File: src/rtl/dma_pkg.sv
`default_nettype none
// ============================================================================
// Module   : dma_pkg
// Purpose  : Shared constants and types for the DMA store-path arbiter.
//            Defines default channel count, data/address widths, ID FIFO
//            depth and the 1-bit arbiter state encoding.
// Ports    : none (package)
// Revision : 1.0 - initial release
// ============================================================================
package dma_pkg;

  localparam int DMA_N_CH    = 4;
  localparam int DMA_DATA_WD = 32;
  localparam int DMA_ADDR_WD = 32;
  localparam int DMA_OUTST   = 2;

  typedef enum logic [0:0] {
    ST_ARB_IDLE = 1'b0,
    ST_ARB_BUSY = 1'b1
  } arb_state_e;

endpackage : dma_pkg
`default_nettype wire

File: src/rtl/dma_id_fifo.sv
`default_nettype none
// ============================================================================
// Module   : dma_id_fifo
// Purpose  : In-order FIFO of channel IDs for granted-but-unanswered stores.
// Ports    : clk_i/rstn_i  - clock, async active-low reset
//            push_i/push_data_i - enqueue an ID
//            pop_i         - dequeue the head ID
//            full_o/empty_o - occupancy flags
//            head_o        - oldest ID
//            count_o       - current number of entries
// Revision : 1.0 - initial release
// ============================================================================
module dma_id_fifo #(
  parameter int DEPTH  = 2,
  parameter int WIDTH  = 2,
  parameter int CNT_WD = $clog2(DEPTH + 1)
) (
  input  logic              clk_i,
  input  logic              rstn_i,
  input  logic              push_i,
  input  logic [WIDTH-1:0]  push_data_i,
  input  logic              pop_i,
  output logic              full_o,
  output logic              empty_o,
  output logic [WIDTH-1:0]  head_o,
  output logic [CNT_WD-1:0] count_o
);

  localparam int PTR_WD = (DEPTH > 1) ? $clog2(DEPTH) : 1;

  logic [WIDTH-1:0]  mem_q [DEPTH];
  logic [WIDTH-1:0]  mem_d [DEPTH];
  logic [PTR_WD-1:0] wr_ptr_q, wr_ptr_d;
  logic [PTR_WD-1:0] rd_ptr_q, rd_ptr_d;
  logic [CNT_WD-1:0] count_q, count_d;
  logic              push_en, pop_en;

  // Pointer increment that wraps correctly for non-power-of-two depths.
  function automatic logic [PTR_WD-1:0] ptr_inc(input logic [PTR_WD-1:0] p);
    ptr_inc = (p == PTR_WD'(DEPTH - 1)) ? '0 : p + PTR_WD'(1);
  endfunction

  assign full_o  = (count_q == CNT_WD'(DEPTH));
  assign empty_o = (count_q == '0);
  assign head_o  = mem_q[rd_ptr_q];
  assign count_o = count_q;

  assign push_en = push_i & ~full_o;
  assign pop_en  = pop_i & ~empty_o;

  always_comb begin
    mem_d    = mem_q;
    wr_ptr_d = wr_ptr_q;
    rd_ptr_d = rd_ptr_q;
    count_d  = count_q;
    if (push_en) begin
      mem_d[wr_ptr_q] = push_data_i;
      wr_ptr_d        = ptr_inc(wr_ptr_q);
    end
    if (pop_en) begin
      rd_ptr_d = ptr_inc(rd_ptr_q);
    end
    case ({push_en, pop_en})
      2'b10:   count_d = count_q + CNT_WD'(1);
      2'b01:   count_d = count_q - CNT_WD'(1);
      default: count_d = count_q;
    endcase
  end

  always_ff @(posedge clk_i or negedge rstn_i) begin
    if (!rstn_i) begin
      for (int i = 0; i < DEPTH; i++) mem_q[i] <= '0;
      wr_ptr_q <= '0;
      rd_ptr_q <= '0;
      count_q  <= '0;
    end else begin
      mem_q    <= mem_d;
      wr_ptr_q <= wr_ptr_d;
      rd_ptr_q <= rd_ptr_d;
      count_q  <= count_d;
    end
  end

endmodule : dma_id_fifo
`default_nettype wire

File: src/rtl/dma_st_arbiter.sv
`default_nettype none
// ============================================================================
// Module   : dma_st_arbiter
// Purpose  : Round-robin arbiter sharing the core store bus among N_CH DMA
//            channels. Holds the winning request stable until the bus grants
//            it, routes the grant back, and routes in-order responses to the
//            issuing channel via an ID FIFO.
// Ports    : clk_i/rstn_i        - clock, async active-low reset
//            ch_st_*_i / *_o     - packed per-channel store request side
//            core_st_*_i / *_o   - single core store bus port
//            resp_err_o          - sticky: response seen with no outstanding
// Revision : 1.0 - initial release
// ============================================================================
module dma_st_arbiter
  import dma_pkg::*;
#(
  parameter int N_CH    = DMA_N_CH,
  parameter int DATA_WD = DMA_DATA_WD,
  parameter int ADDR_WD = DMA_ADDR_WD,
  parameter int BE_WD   = DATA_WD / 8,
  parameter int OUTST   = DMA_OUTST
) (
  input  logic                    clk_i,
  input  logic                    rstn_i,
  input  logic [N_CH-1:0]         ch_st_req_i,
  input  logic [N_CH-1:0]         ch_st_we_i,
  input  logic [N_CH*BE_WD-1:0]   ch_st_be_i,
  input  logic [N_CH*ADDR_WD-1:0] ch_st_addr_i,
  input  logic [N_CH*DATA_WD-1:0] ch_st_wdata_i,
  output logic [N_CH-1:0]         ch_st_gnt_o,
  output logic [DATA_WD-1:0]      ch_st_rdata_o,
  output logic [N_CH-1:0]         ch_st_rvalid_o,
  output logic                    core_st_req_o,
  input  logic                    core_st_gnt_i,
  output logic                    core_st_we_o,
  output logic [BE_WD-1:0]        core_st_be_o,
  output logic [ADDR_WD-1:0]      core_st_addr_o,
  output logic [DATA_WD-1:0]      core_st_wdata_o,
  input  logic [DATA_WD-1:0]      core_st_rdata_i,
  input  logic                    core_st_rvalid_i,
  output logic                    resp_err_o
);

  localparam int ID_WD  = $clog2(N_CH);
  localparam int CNT_WD = $clog2(OUTST + 1);

  arb_state_e        state_q, state_d;
  logic [ID_WD-1:0]  sel_q, sel_d;
  logic [ID_WD-1:0]  ptr_q, ptr_d;
  logic              resp_err_q, resp_err_d;

  logic              fifo_full, fifo_empty;
  logic [ID_WD-1:0]  fifo_head;
  logic [CNT_WD-1:0] fifo_count;
  logic [CNT_WD:0]   count_nxt;

  logic              busy, fire, pop, room;
  logic [N_CH-1:0]   sel_onehot, elig;
  logic [ID_WD-1:0]  pick;

  // First set bit of req scanning ptr, ptr+1, ... ; the index wraps
  // naturally because N_CH is a power of two. Scanning from the far end
  // lets the nearest eligible channel overwrite the result last.
  function automatic logic [ID_WD-1:0] rr_pick(input logic [N_CH-1:0]  req,
                                               input logic [ID_WD-1:0] ptr);
    logic [ID_WD-1:0] idx;
    rr_pick = ptr;
    for (int i = N_CH - 1; i >= 0; i--) begin
      idx = ptr + ID_WD'(i);
      if (req[idx]) rr_pick = idx;
    end
  endfunction

  assign busy       = (state_q == ST_ARB_BUSY);
  assign fire       = busy & core_st_gnt_i;
  assign pop        = core_st_rvalid_i & ~fifo_empty;
  assign sel_onehot = N_CH'(1) << sel_q;

  // The just-granted channel still shows req in its grant cycle; hide it so
  // it cannot be picked again before it drops req.
  assign elig = ch_st_req_i & ~(fire ? sel_onehot : '0);

  // The pointer moves past the winner on a grant; the follow-on pick uses
  // the moved pointer so back-to-back grants stay fair.
  assign ptr_d = fire ? sel_q + ID_WD'(1) : ptr_q;
  assign pick  = rr_pick(elig, ptr_d);

  // Room is judged on the occupancy after this cycle's push and pop.
  assign count_nxt = {1'b0, fifo_count} + {{CNT_WD{1'b0}}, fire}
                   - {{CNT_WD{1'b0}}, pop};
  assign room      = fire ? (count_nxt < (CNT_WD + 1)'(OUTST))
                          : (~fifo_full | pop);

  always_comb begin
    state_d    = state_q;
    sel_d      = sel_q;
    resp_err_d = resp_err_q | (core_st_rvalid_i & fifo_empty);
    case (state_q)
      ST_ARB_IDLE: begin
        if ((|elig) && room) begin
          sel_d   = pick;
          state_d = ST_ARB_BUSY;
        end
      end
      ST_ARB_BUSY: begin
        // sel is frozen until the bus accepts the request.
        if (fire) begin
          if ((|elig) && room) sel_d   = pick;
          else                 state_d = ST_ARB_IDLE;
        end
      end
      default: state_d = ST_ARB_IDLE;
    endcase
  end

  always_ff @(posedge clk_i or negedge rstn_i) begin
    if (!rstn_i) begin
      state_q    <= ST_ARB_IDLE;
      sel_q      <= '0;
      ptr_q      <= '0;
      resp_err_q <= 1'b0;
    end else begin
      state_q    <= state_d;
      sel_q      <= sel_d;
      ptr_q      <= ptr_d;
      resp_err_q <= resp_err_d;
    end
  end

  dma_id_fifo #(
    .DEPTH  (OUTST),
    .WIDTH  (ID_WD),
    .CNT_WD (CNT_WD)
  ) u_id_fifo (
    .clk_i       (clk_i),
    .rstn_i      (rstn_i),
    .push_i      (fire),
    .push_data_i (sel_q),
    .pop_i       (pop),
    .full_o      (fifo_full),
    .empty_o     (fifo_empty),
    .head_o      (fifo_head),
    .count_o     (fifo_count)
  );

  assign core_st_req_o   = busy;
  assign core_st_we_o    = ch_st_we_i[sel_q];
  assign core_st_be_o    = ch_st_be_i[int'(sel_q) * BE_WD +: BE_WD];
  assign core_st_addr_o  = ch_st_addr_i[int'(sel_q) * ADDR_WD +: ADDR_WD];
  assign core_st_wdata_o = ch_st_wdata_i[int'(sel_q) * DATA_WD +: DATA_WD];

  assign ch_st_gnt_o    = fire ? sel_onehot : '0;
  assign ch_st_rvalid_o = pop ? (N_CH'(1) << fifo_head) : '0;
  assign ch_st_rdata_o  = core_st_rdata_i;
  assign resp_err_o     = resp_err_q;

endmodule : dma_st_arbiter
`default_nettype wire
File: config.mk
export PLATFORM = asap7
export DESIGN_NAME = dma_st_arbiter
export DESIGN_NICKNAME = d
export VERILOG_FILES = /design/src/rtl/dma_pkg.sv /design/src/rtl/dma_id_fifo.sv /design/src/rtl/dma_st_arbiter.sv
export SDC_FILE = /design/constraint.sdc
export NUM_CORES = 1
export LEC_CHECK = 0
export BUFFER_PORTS_ARGS = -buffer_cell BUFx4_ASAP7_75t_R
export CORE_AREA = 0.8 0.8 13.8 14
export CORNER = TC
export CTS_BUF_LIST = BUFx4_ASAP7_75t_R
export CTS_CLUSTER_DIAMETER = 15
export DETAILED_ROUTE_END_ITERATION = 10
export DIE_AREA = 0 0 14.6 14.8
export GPL_ROUTABILITY_DRIVEN = 0
export HOLD_SLACK_MARGIN = 2.0
export PLACE_DENSITY = 0.75
export SLEW_MARGIN = 10
export SYNTH_ARGS = -nofsm -noshare
export SYNTH_HDL_FRONTEND = slang
export SYNTH_SLANG_ARGS = --single-unit
File: constraint.sdc
# times in ps, capacitances in fF
create_clock -name clk_i -period 380 [get_ports clk_i]
set_input_delay 38 -clock clk_i [delete_from_list [all_inputs] [get_ports clk_i]]
set_output_delay 38 -clock clk_i [all_outputs]
set_load 0.5 [all_outputs]
==> metrics.md, run 1 <==
| Metric | Value |
|---|---|
| Vias in the first global route | 6363 |
| Worst path cell trace | BUFx6f, BUFx16f, AND2x2, AO21x1, OR2x2, OA21x2, BUFx4 |
| Routing usage on M2 | 0.242 |
| Hpwl dp | 1.78 mm |
| P_leak | 0.0939 µW |
| CTS tree | done |
| Gr usage total | 0.116 |
| VDD IR-drop max | 5.44 mV |
| Pre-CTS setup slack | 54.5 ps |
| Area growth from synthesis to layout | 62.3% |
| Register area share after synthesis | 0.0899 |
| Routed vias | 6677 |
| Syn Area/Cell | 0.0957 µm² |
| Wl on M2 | 714 µm |
| Core area | 168 µm² |
| Busiest layer in global routing | M2 |
| Fin nets | 1250 |
| Clock slew at reported path FFs | 19 ps |
| Failing checks | negative setup slack |
| Final setup vio count | 47 |
| Initial Util | 0.352 |
| Via density per instance | 6.49 |
| Total Die Area | 216 µm² |
| Final Cycle Share | 1.11 |
| CP Capture Type | output pin |
| Skew final | 2.12 ps |
| Mapped Area | 59.0 µm² |
| Fin. max-slew vios | 0 |
| P per Cell Area | 15600 nW/µm² |
| Area occupied by multi-input gates | 46.8 µm² |
| Synth Instances | 617 |
| Worst Setup SP | sel_q[0] |
| Synth cell types | 31 |
| GR Util M4 | 0.0546 |
| Critical path data required time | 342 ps |
| Clk pwr share | 0.020 |
| Critical path's slowest cell | DFFASRHQNx1 |
| Slew HR | 0.415 |
| Num CTS Buffers | 3 |
| Routed wire length per instance | 2.12 µm |
| Max Cap Violations | 0 |
| FF/Latch Area | 5.31 µm² |
| Switching power | 532 µW |
| Global-route wire length before repair | 3.23 mm |
| CP peak stage delay | 79 ps |
| Final min period | 422 ps |
| Switching Fraction | 0.357 |
| ANT nets after route | 0 |
| Internal | 960 µW |
| # IOs | 427 |
| Grt M3 use | 0.202 |
| Largest net degree at the start of global routing | 118 |
| I/O Buffers | 362 |
| CTS Root Cell | BUFx4 |
| First DRT Iteration DRCs | 179 |
| Htree depth | 1 |
| Reg-to-reg startpoint | sel_q[0] |
| Drt pass-1 iters | 4 |
| Setup Total Neg Slack | -1257 ps |
| Skew-Pair Late Insertion Delay | 50 ps |
| Core utilization of the finished layout | 0.570 |
| Critical setup path kind | reg -> out |
| Synth Register Bits | 14 |
| Arr. time, crit path | 384 ps |
| Final WS setup | -41.6 ps |
| Yosys warnings | 1 |
| Status | complete, but fails checks |
| DIE HEIGHT | 14.8 µm |
| Fillers | 1006 |
| Maximum net fanout on the critical path | 117 |
| DRT Wirelength | 2.18 mm |
| Max Fclk | 2.37 GHz |
| Ant. Diodes | 0 |
| Reg power frac | 0.066 |
| Slew @ Worst Pin | 187 ps |
| Rows | 48 |
| Share of cells above drive strength 1 | 0.746 |
| Crit start category | flop |
| Hold Crit Class | in -> async |
| Clock buffer depth | 2 |
| DR WL M4 | 310 µm |
| Width of the die | 14.6 µm |
| Fin. Hold Viols | 0 |
| TritonCTS Sinks | 14 |
| M3 Routed Length | 860 µm |
| Comb pwr share | 0.914 |
| GRT overflow | 0 |
| Remaining DRCs | 0 |
[timing repair]
item,CTS,global route
hold endpoints to repair,14,0
resized for setup,1,6
hold buffers,1,0
setup buffers,0,6
cloned,0,1
setup endpoints to repair,1,54
[registers in the layout (all words and copies together) (netlist names)]
name                count
u_id_fifo.count_o       2
sel_q                   2
core_st_req_o           1
u_id_fifo.wr_ptr_q      1
ptr_q                   2
resp_err_o              1
u_id_fifo.rd_ptr_q      1
u_id_fifo.mem_q         4
[synth_stat cells]
cell         count  area (µm²)
AO21x1         152        13.3
AND2x2         149        13.0
OA21x2          79        8.06
BUFx2           77        5.61
OR2x2           70        6.12
INVx1           16       0.700
DFFASRHQNx1     14        5.31
AND3x1           9       0.787
NAND2x1          9       0.787
AOI21x1          6       0.700
OAI21x1          5       0.583
BUFx6f           4       0.583
NOR2x1           3       0.262
AOI22x1          2       0.292
NAND2x2          2       0.292
OA211x2          2       0.233
OR3x1            2       0.175
XNOR2x1          2       0.350
XNOR2x2          2       0.321
AND4x1           1       0.102
AO221x1          1       0.146
AO22x2           1       0.146
AO32x1           1       0.117
AOI211x1         1       0.175
INVx2            1      0.0583
INVx6            1       0.117
OA222x2          1       0.175
OA22x2           1       0.146
OA31x2           1       0.219
OR4x1            1       0.102
TIEHIx1          1      0.0437
[final timing paths]
check / endpoint / slack [ps] / cells past startpoint
min in group clk_i: u_id_fifo.count_o[0] / 20 / 2
worst min-delay path: resp_err_o / 3 / 2
worst max register to register: sel_q[0] / 26 / 10
worst max-delay path: core_st_be_o[2] / -42 / 7
max in group asynchronous: ptr_q[1] / 362 / 2
worst min register to register: resp_err_o / 56 / 1
[cells by family (layout without fill, tap and decap cells)]
group	after synthesis	count (layout)	share of synthesized area
simple gates	246	246	0.367
xor+xnor	4	4	0.0114
compound gates	253	253	0.411
buf+inv	99	402	0.120
flops	14	14	0.0899
other cells	1	14	0.000741
[through the flow]
stage          area, µm²  hold WS, ps  instances  power, µW
2_1_floorplan       59.6         16.8        630       1040
3_3_place_gp        94.4         44.2       1017       1440
3_5_place_dp        94.4         44.6       1017       1440
4_1_cts             94.9         3.64       1022       1470
5_1_grt             95.8         3.81       1029       1560
6_report            95.8         2.77       1029       1490
[worst max-delay path: cells and delay by family, from the launching register on]
family / cells / cell delay (ps)
AOI/OAI and AO/OA: 2 / 40
buffers and inverters: 3 / 79
DFF: 1 / 79
and+or+nand+nor: 2 / 79
[power by group through the flow]
stage	Combinational [µW]	Clock, µW	Sequential, µW
finish	1360	29.8	98.1
CTS	1340	30.1	103
global route	1430	31.4	99.9
global placement	1340	0	104
floorplan	951	0	91.6
detailed placement	1340	0	104
[placed cells by master, fill, tap and decap left out, drive strengths merged]
cell type	Yosys	final
BUF	81	382
AO21	152	152
AND2	149	149
OA21	79	79
OR2	70	70
INV	18	20
DFFASRHQN	14	14
TIEHI	1	14
NAND2	11	11
AND3	9	9
AOI21	6	6
OAI21	5	5
XNOR2	4	4
NOR2	3	3
OR3	2	2
OA211	2	2
AOI22	2	2
OR4	1	1
OA31	1	1
OA22	1	1
OA222	1	1
AOI211	1	1
AO22	1	1
AND4	1	1
AO221	1	1
AO32	1	1
[cell type report]
| type | count | share of cell area |
|---|---|---|
| Clock inverter | 1 | 0.000609 |
| Timing Repair inverter | 1 | 0.000609 |
| Timing Repair Buffer | 379 | 0.406 |
| Inverter | 18 | 0.00974 |
| Multi-Input combinational cell | 503 | 0.488 |
| Clock buffer | 3 | 0.00320 |
| Sequential cell | 14 | 0.0554 |
| Tap cell | 96 | 0.0292 |
| Tie cell | 14 | 0.00639 |
[per-layer routing]
layer,vias up,part of all wire
M1,2649,-
M2,3190,0.33
M3,515,0.39
M4,299,0.14
M5,24,0.13
M6,0,0.0032
M7,-,0
(Power assumes the default switching activity.)
==> run 2, diff against run 1 <==
--- a/config.mk
+++ b/config.mk
@@ -6,15 +6,16 @@
 export NUM_CORES = 1
 export LEC_CHECK = 0
 export BUFFER_PORTS_ARGS = -buffer_cell BUFx4_ASAP7_75t_R
-export CORE_AREA = 0.8 0.8 13.8 14
+export CORE_ASPECT_RATIO = 0.6
+export CORE_MARGIN = 0.75
+export CORE_UTILIZATION = 37
 export CORNER = TC
 export CTS_BUF_LIST = BUFx4_ASAP7_75t_R
 export CTS_CLUSTER_DIAMETER = 15
 export DETAILED_ROUTE_END_ITERATION = 10
-export DIE_AREA = 0 0 14.6 14.8
 export GPL_ROUTABILITY_DRIVEN = 0
 export HOLD_SLACK_MARGIN = 2.0
-export PLACE_DENSITY = 0.75
+export PLACE_DENSITY_LB_ADDON = 0.25
 export SLEW_MARGIN = 10
 export SYNTH_ARGS = -nofsm -noshare
 export SYNTH_HDL_FRONTEND = slang
==> constraint.sdc (replaced) <==
# times in ps, capacitances in fF
create_clock -name clk_i -period 346 [get_ports clk_i]
set_input_delay 34.6 -clock clk_i [delete_from_list [all_inputs] [get_ports clk_i]]
set_output_delay 34.6 -clock clk_i [all_outputs]
set_load 0.5 [all_outputs]
==> metrics.md, run 2 (synthesis results as in run 1) <==
| Metric | Value |
|---|---|
| Initial Util | 0.374 (+0.0222) |
| Clock buffer depth | 2 (unchanged) |
| Global-route wire length before repair | 3.20 mm (-0.81%) |
| Post-route cell area | 95.4 µm² (-0.47%) |
| Fin. max-slew vios | 0 (unchanged) |
| Hpwl dp | 1.74 mm (-2.4%) |
| R2R setup slack | 21 ps (-5 ps) |
| Critical path data required time | 311 ps (-31 ps) |
| Max Fclk | 2.92 GHz |
| CP peak stage delay | 65 ps (-13 ps) |
| Remaining DRCs | 0 (unchanged) |
| I/O Buffers | 362 (unchanged) |
| Width of the die | 17.8 µm (+22%) |
| Setup Total Neg Slack | 0 ps (+1257 ps) |
| Share of cells above drive strength 1 | 0.746 (about the same) |
| Hold Crit Class | in -> async |
| Num CTS Buffers | 3 (unchanged) |
| Most frequent cells in the layout | BUFx4, AO21x1, AND2x2 |
| Ant. Diodes | 0 (unchanged) |
| Gr usage total | 0.124 (+0.00785) |
| Slew HR | 0.589 (+0.174) |
| Max reg flops | 4 (unchanged) |
| Via density per instance | 6.73 (+3.8%) |
| Final Cycle Share | 0.989 |
| Maximum net fanout on the critical path | 78 (-33%) |
| Routed wire length per instance | 2.15 µm (+1.6%) |
| CTS tree | done |
| ANT nets after route | 0 (unchanged) |
| Internal | 1060 µW (+10%) |
| CTS Root Cell | BUFx4 |
| # IOs | 427 (unchanged) |
| Htree depth | 1 (unchanged) |
| Switching Fraction | 0.354 (-0.00248) |
| Clock slew at reported path FFs | 18 ps (about the same) |
| Total Die Area | 201 µm² (-7.0%) |
| Status | finished, final reports clean |
| DRT Wirelength | 2.16 mm (-0.87%) |
| VDD IR-drop max | 7.26 mV (+33%) |
| Slew @ Worst Pin | 132 ps (-55.7 ps) |
| Clk pwr share | 0.019 (about the same) |
| Rows | 36 (-25%) |
| First DRT Iteration DRCs | 140 (-22%) |
| Comb pwr share | 0.916 (+0.002) |
| Most flops, register | u_id_fifo.mem_q |
| DIE HEIGHT | 11.3 µm (-24%) |
| Fillers | 969 (-3.7%) |
| Worst path cell trace | BUFx6f, BUFx16f, AND2x2, AO21x1, OR2x2, OA21x2, BUFx4 |
| CP Capture Type | output pin |
| TritonCTS Sinks | 14 (unchanged) |
| Drt pass-1 iters | 3 (-1) |
| Final setup vio count | 0 (-100%) |
| Core area | 158 µm² (-5.9%) |
| Critical path's slowest cell | DFFASRHQNx1 |
| Arr. time, crit path | 308 ps (-76 ps) |
| Skew final | 1.88 ps (-0.248 ps) |
| Switching power | 581 µW (+9.2%) |
| P per Cell Area | 17200 nW/µm² (+10%) |
| Largest net degree at the start of global routing | 94 (-20%) |
| Critical setup path kind | reg -> out |
| Crit start category | flop |
| Vias in the first global route | 6246 (-1.8%) |
| Commonest non-fill, non-tap cell in the layout | BUFx4 |
| Final min period | 342 ps |
| GRT overflow | 0 (unchanged) |
| Area growth from synthesis to layout | 61.5% |
| Fin. Hold Viols | 0 (unchanged) |
| P_leak | 0.0944 µW (+0.48%) |
| Routed vias | 6760 (+1.2%) |
| Max Cap Violations | 0 (unchanged) |
| Fin nets | 1250 (unchanged) |
| Skew-Pair Late Insertion Delay | 49 ps (about the same) |
| Reg power frac | 0.065 (about the same) |
| RSZ-0062 raised after global routing | false |
| Placed Area | 93.8 µm² (-0.60%) |
run 2: changes by cell type in the layout (fill, tap and decap cells not counted), sizes merged:
cell  delta
BUF      +1
INV      -2
run 2: critical path, delay by kind of cell (launching register included):
kind	cells	cell delay (ps)
compound gates	2	40
buf+inv	3	78
flops	1	65
simple gates	2	58
run 2: cell type report:
type	count	area, µm²	area share
Sequential cell	14	5.31	0.0556
Tap cell	72	2.10	0.0220
Tie cell	14	0.612	0.00642
Inverter	18	0.919	0.00963
Timing Repair Buffer	380	39.4	0.414
Clock buffer	3	0.306	0.00321
Multi-Input combinational cell	503	46.7	0.490
run 2: repair_timing:
item,CTS,global route
gates resized for setup,4,8
gates cloned,0,1
pin swaps,0,3
hold buffers,3,0
endpoints found under the setup margin,41,62
setup buffers,0,3
hold endpoints to repair,14,0
run 2: power by group through the flow:
| stage | registers (µW) | logic (µW) | clock network, µW |
|---|---|---|---|
| after CTS | 109 | 1480 | 31.3 |
| after floorplan | 101 | 1040 | 0 |
| after detailed placement | 110 | 1470 | 0 |
| after global placement | 110 | 1470 | 0 |
| after global routing | 109 | 1570 | 32.9 |
| final | 107 | 1500 | 30.6 |
run 2: metal layers:
layer,global-route usage,wire (µm),vias to the layer above
M7,0,0,-
M6,0.00842,14,0
M5,0.0575,205,30
M4,0.0717,332,264
M3,0.195,797,564
M2,0.285,813,3255
M1,-,-,2647
run 2: worst paths after layout:
path	startpoint	end	depth (start not counted)
worst min-delay path	rstn_i	u_id_fifo.mem_q[1]	3
worst max register to register	sel_q[0]	sel_q[0]	10
max in group asynchronous	rstn_i	u_id_fifo.mem_q[3]	4
worst max-delay path	sel_q[0]	core_st_wdata_o[3]	7
min in group clk_i	core_st_rvalid_i	u_id_fifo.count_o[0]	2
worst min register to register	resp_err_o	resp_err_o	1
run 2: stage by stage:
stage / instances / worst slack (ps) / utilization / total power [µW] / hold WS [ps]
floorplan: 630 / 63.3 / - / 1150 / 13.4
global placement: 994 / 37.2 / 0.594 / 1580 / 41.2
detailed placement: 994 / 36.2 / 0.594 / 1580 / 41.3
CTS: 1000 / 4.69 / 0.598 / 1620 / 11.6
global route: 1004 / 0.549 / 0.604 / 1710 / 11.8
finish: 1004 / 3.70 / 0.604 / 1640 / 11.9
==> run 3, diff against run 2 <==
--- a/config.mk
+++ b/config.mk
@@ -16,6 +16,7 @@
 export GPL_ROUTABILITY_DRIVEN = 0
 export HOLD_SLACK_MARGIN = 2.0
 export PLACE_DENSITY_LB_ADDON = 0.25
+export REMOVE_ABC_BUFFERS = 1
 export SLEW_MARGIN = 10
 export SYNTH_ARGS = -nofsm -noshare
 export SYNTH_HDL_FRONTEND = slang
==> metrics.md, run 3 (synthesis results as in run 1) <==
| Metric | Value |
|---|---|
| Status | complete, but fails checks |
| Failing checks | negative setup slack |
| WHS | 2.80 ps (-9.06 ps) |
| DIE HEIGHT | 11.3 µm (unchanged) |
| Final min period | 358 ps (+15.7 ps) |
| Hpwl dp | 2.01 mm (+15%) |
| RSZ-0062 raised after global routing | true |
| Skew final | 2.19 ps (+0.317 ps) |
| Ant. Diodes | 0 (unchanged) |
| Commonest non-fill, non-tap cell in the layout | BUFx4 |
| CTS tree | done |
| Fillers | 922 (-4.9%) |
| Fin nets | 1250 (unchanged) |
| First DRT Iteration DRCs | 131 (-6.4%) |
| Final setup vio count | 21 (+21) |
| Hold Crit Class | in -> async |
| Most flops, register | u_id_fifo.mem_q |
| Arr. time, crit path | 323 ps (+16 ps) |
| Fin. max-slew vios | 0 (unchanged) |
| R2R setup slack | 33 ps (+12 ps) |
| Share of cells above drive strength 1 | 0.746 (unchanged) |
| Final WS setup | -11.9 ps (-15.7 ps) |
| CP Capture Type | output pin |
| DRT Wirelength | 2.48 mm (+15%) |
| Worst Setup SP | sel_q[0] |
| Final Cycle Share | 1.03 (+0.0452) |
| Global-route wire length before repair | 3.50 mm (+9.3%) |
| Gr usage total | 0.141 (+0.0171) |
| VDD IR-drop max | 8.02 mV (+10%) |
| Routed vias | 6908 (+2.2%) |
| ANT nets after route | 0 (unchanged) |
| I/O Buffers | 362 (unchanged) |
| FF/Latch Area | 5.31 µm² (unchanged) |
| Total Die Area | 201 µm² (unchanged) |
| Setup Total Neg Slack | -144 ps (-144 ps) |
| Path depth of the worst reg2reg path | 7 (-3) |
| Vias in the first global route | 6475 (+3.7%) |
| Fin. Hold Viols | 0 (unchanged) |
| Pre-CTS setup slack | 32.9 ps (-3.28 ps) |
| Slew HR | 0.587 (-0.00130) |
| Most frequent cells in the layout | BUFx4, AO21x1, AND2x2 |
| Design Power | 1660 µW (+1.2%) |
| Max reg flops | 4 (unchanged) |
| Skew-Pair Late Insertion Delay | 49 ps (about the same) |
| Crit start category | flop |
| Maximum net fanout on the critical path | 95 (+22%) |
| Core utilization of the finished layout | 0.604 (+0.000738) |
| Width of the die | 17.8 µm (unchanged) |
| P per Cell Area | 17400 nW/µm² (+1.1%) |
| Slew @ Worst Pin | 132 ps (+0.416 ps) |
| Core area | 158 µm² (unchanged) |
| Rows | 36 (unchanged) |
| Drt pass-1 iters | 4 (+1) |
| Max Cap Violations | 0 (unchanged) |
| Critical setup path kind | reg -> out |
| Initial Util | 0.374 (unchanged) |
| Area growth from synthesis to layout | 61.7% |
| Clock buffer depth | 2 (unchanged) |
| Via density per instance | 6.88 (+2.2%) |
| P_leak | 0.0946 µW (+0.27%) |
| Area occupied by multi-input gates | 46.7 µm² (+0.12%) |
| Worst R2R End | sel_q[0] |
| # IOs | 427 (unchanged) |
| Clock slew at reported path FFs | 17 ps (about the same) |
| Htree depth | 1 (unchanged) |
| Critical path data required time | 311 ps (about the same) |
| Max Fclk | 2.79 GHz (-4.4%) |
| Routed wire length per instance | 2.47 µm (+15%) |
| Reg-to-reg startpoint | core_st_req_o |
| Num CTS Buffers | 3 (unchanged) |
| GRT overflow | 0 (unchanged) |
| Largest net degree at the start of global routing | 97 (+3.2%) |
| TritonCTS Sinks | 14 (unchanged) |
| Remaining DRCs | 0 (unchanged) |
| CTS Root Cell | BUFx4 |
run 3: cell count changes in the layout (fill, tap and decap cells not counted):
| cell | previous run | this run |
|---|---|---|
| BUFx4f | 2 | 1 |
| AND2x2 | 148 | 147 |
| BUFx3 | 7 | 8 |
| BUFx6f | 1 | 3 |
| AND2x4 | 1 | 2 |
| BUFx12f | 1 | 2 |
| BUFx16f | 2 | 1 |
| BUFx2 | 3 | 1 |
run 3: what timing repair did:
item | in CTS | in global routing
gates resized for setup | 8 | 8
pin swaps | 0 | 3
endpoints found under the setup margin | 69 | 68
setup buffers | 0 | 6
hold buffers | 1 | 0
endpoints found under the hold margin | 14 | 0
cloned | 0 | 1
run 3: metal layers:
metal  track usage  vias to the layer above  routed length [µm]
M1               -                     2647                   -
M2           0.275                     3317                 780
M3           0.228                      676                 913
M4           0.116                      226                 513
M5          0.0526                       36                 187
M6          0.0474                        6                  81
M7               0                        -                   0
run 3: critical path, cell delays in order (launching register included):
cell         delay [ps]
DFFASRHQNx1          69
BUFx10               42
AND2x2               45
AO21x1               22
OR2x2                23
OA21x2               18
BUFx4                25
run 3: layout make-up:
class,instances,area share
Clock buffer,3,0.00321
Inverter,18,0.00962
Multi-Input combinational cell,503,0.490
Sequential cell,14,0.0556
Tap cell,72,0.0220
Tie cell,14,0.00641
Timing Repair Buffer,380,0.414
run 3: how the worst max path moves through the flow:
stage                          end
6_report         core_st_addr_o[8]
5_1_grt         core_st_wdata_o[1]
4_1_cts        core_st_wdata_o[22]
3_5_place_dp              sel_q[0]
3_3_place_gp   core_st_wdata_o[22]
2_1_floorplan             sel_q[1]
run 3: report_power, final:
| part | internal (µW) | total, µW | switching [µW] |
|---|---|---|---|
| Sequential | 80.7 | 106 | 24.9 |
| Clock | 15.7 | 29.7 | 14.0 |
| Combinational | 970 | 1530 | 556 |
run 3: through the flow:
step | instance area [µm²] | std cells
floorplan | 53.4 | 549
global placement | 93.7 | 993
detailed placement | 93.7 | 993
CTS | 94.3 | 997
global route | 95.5 | 1004
finish | 95.5 | 1004
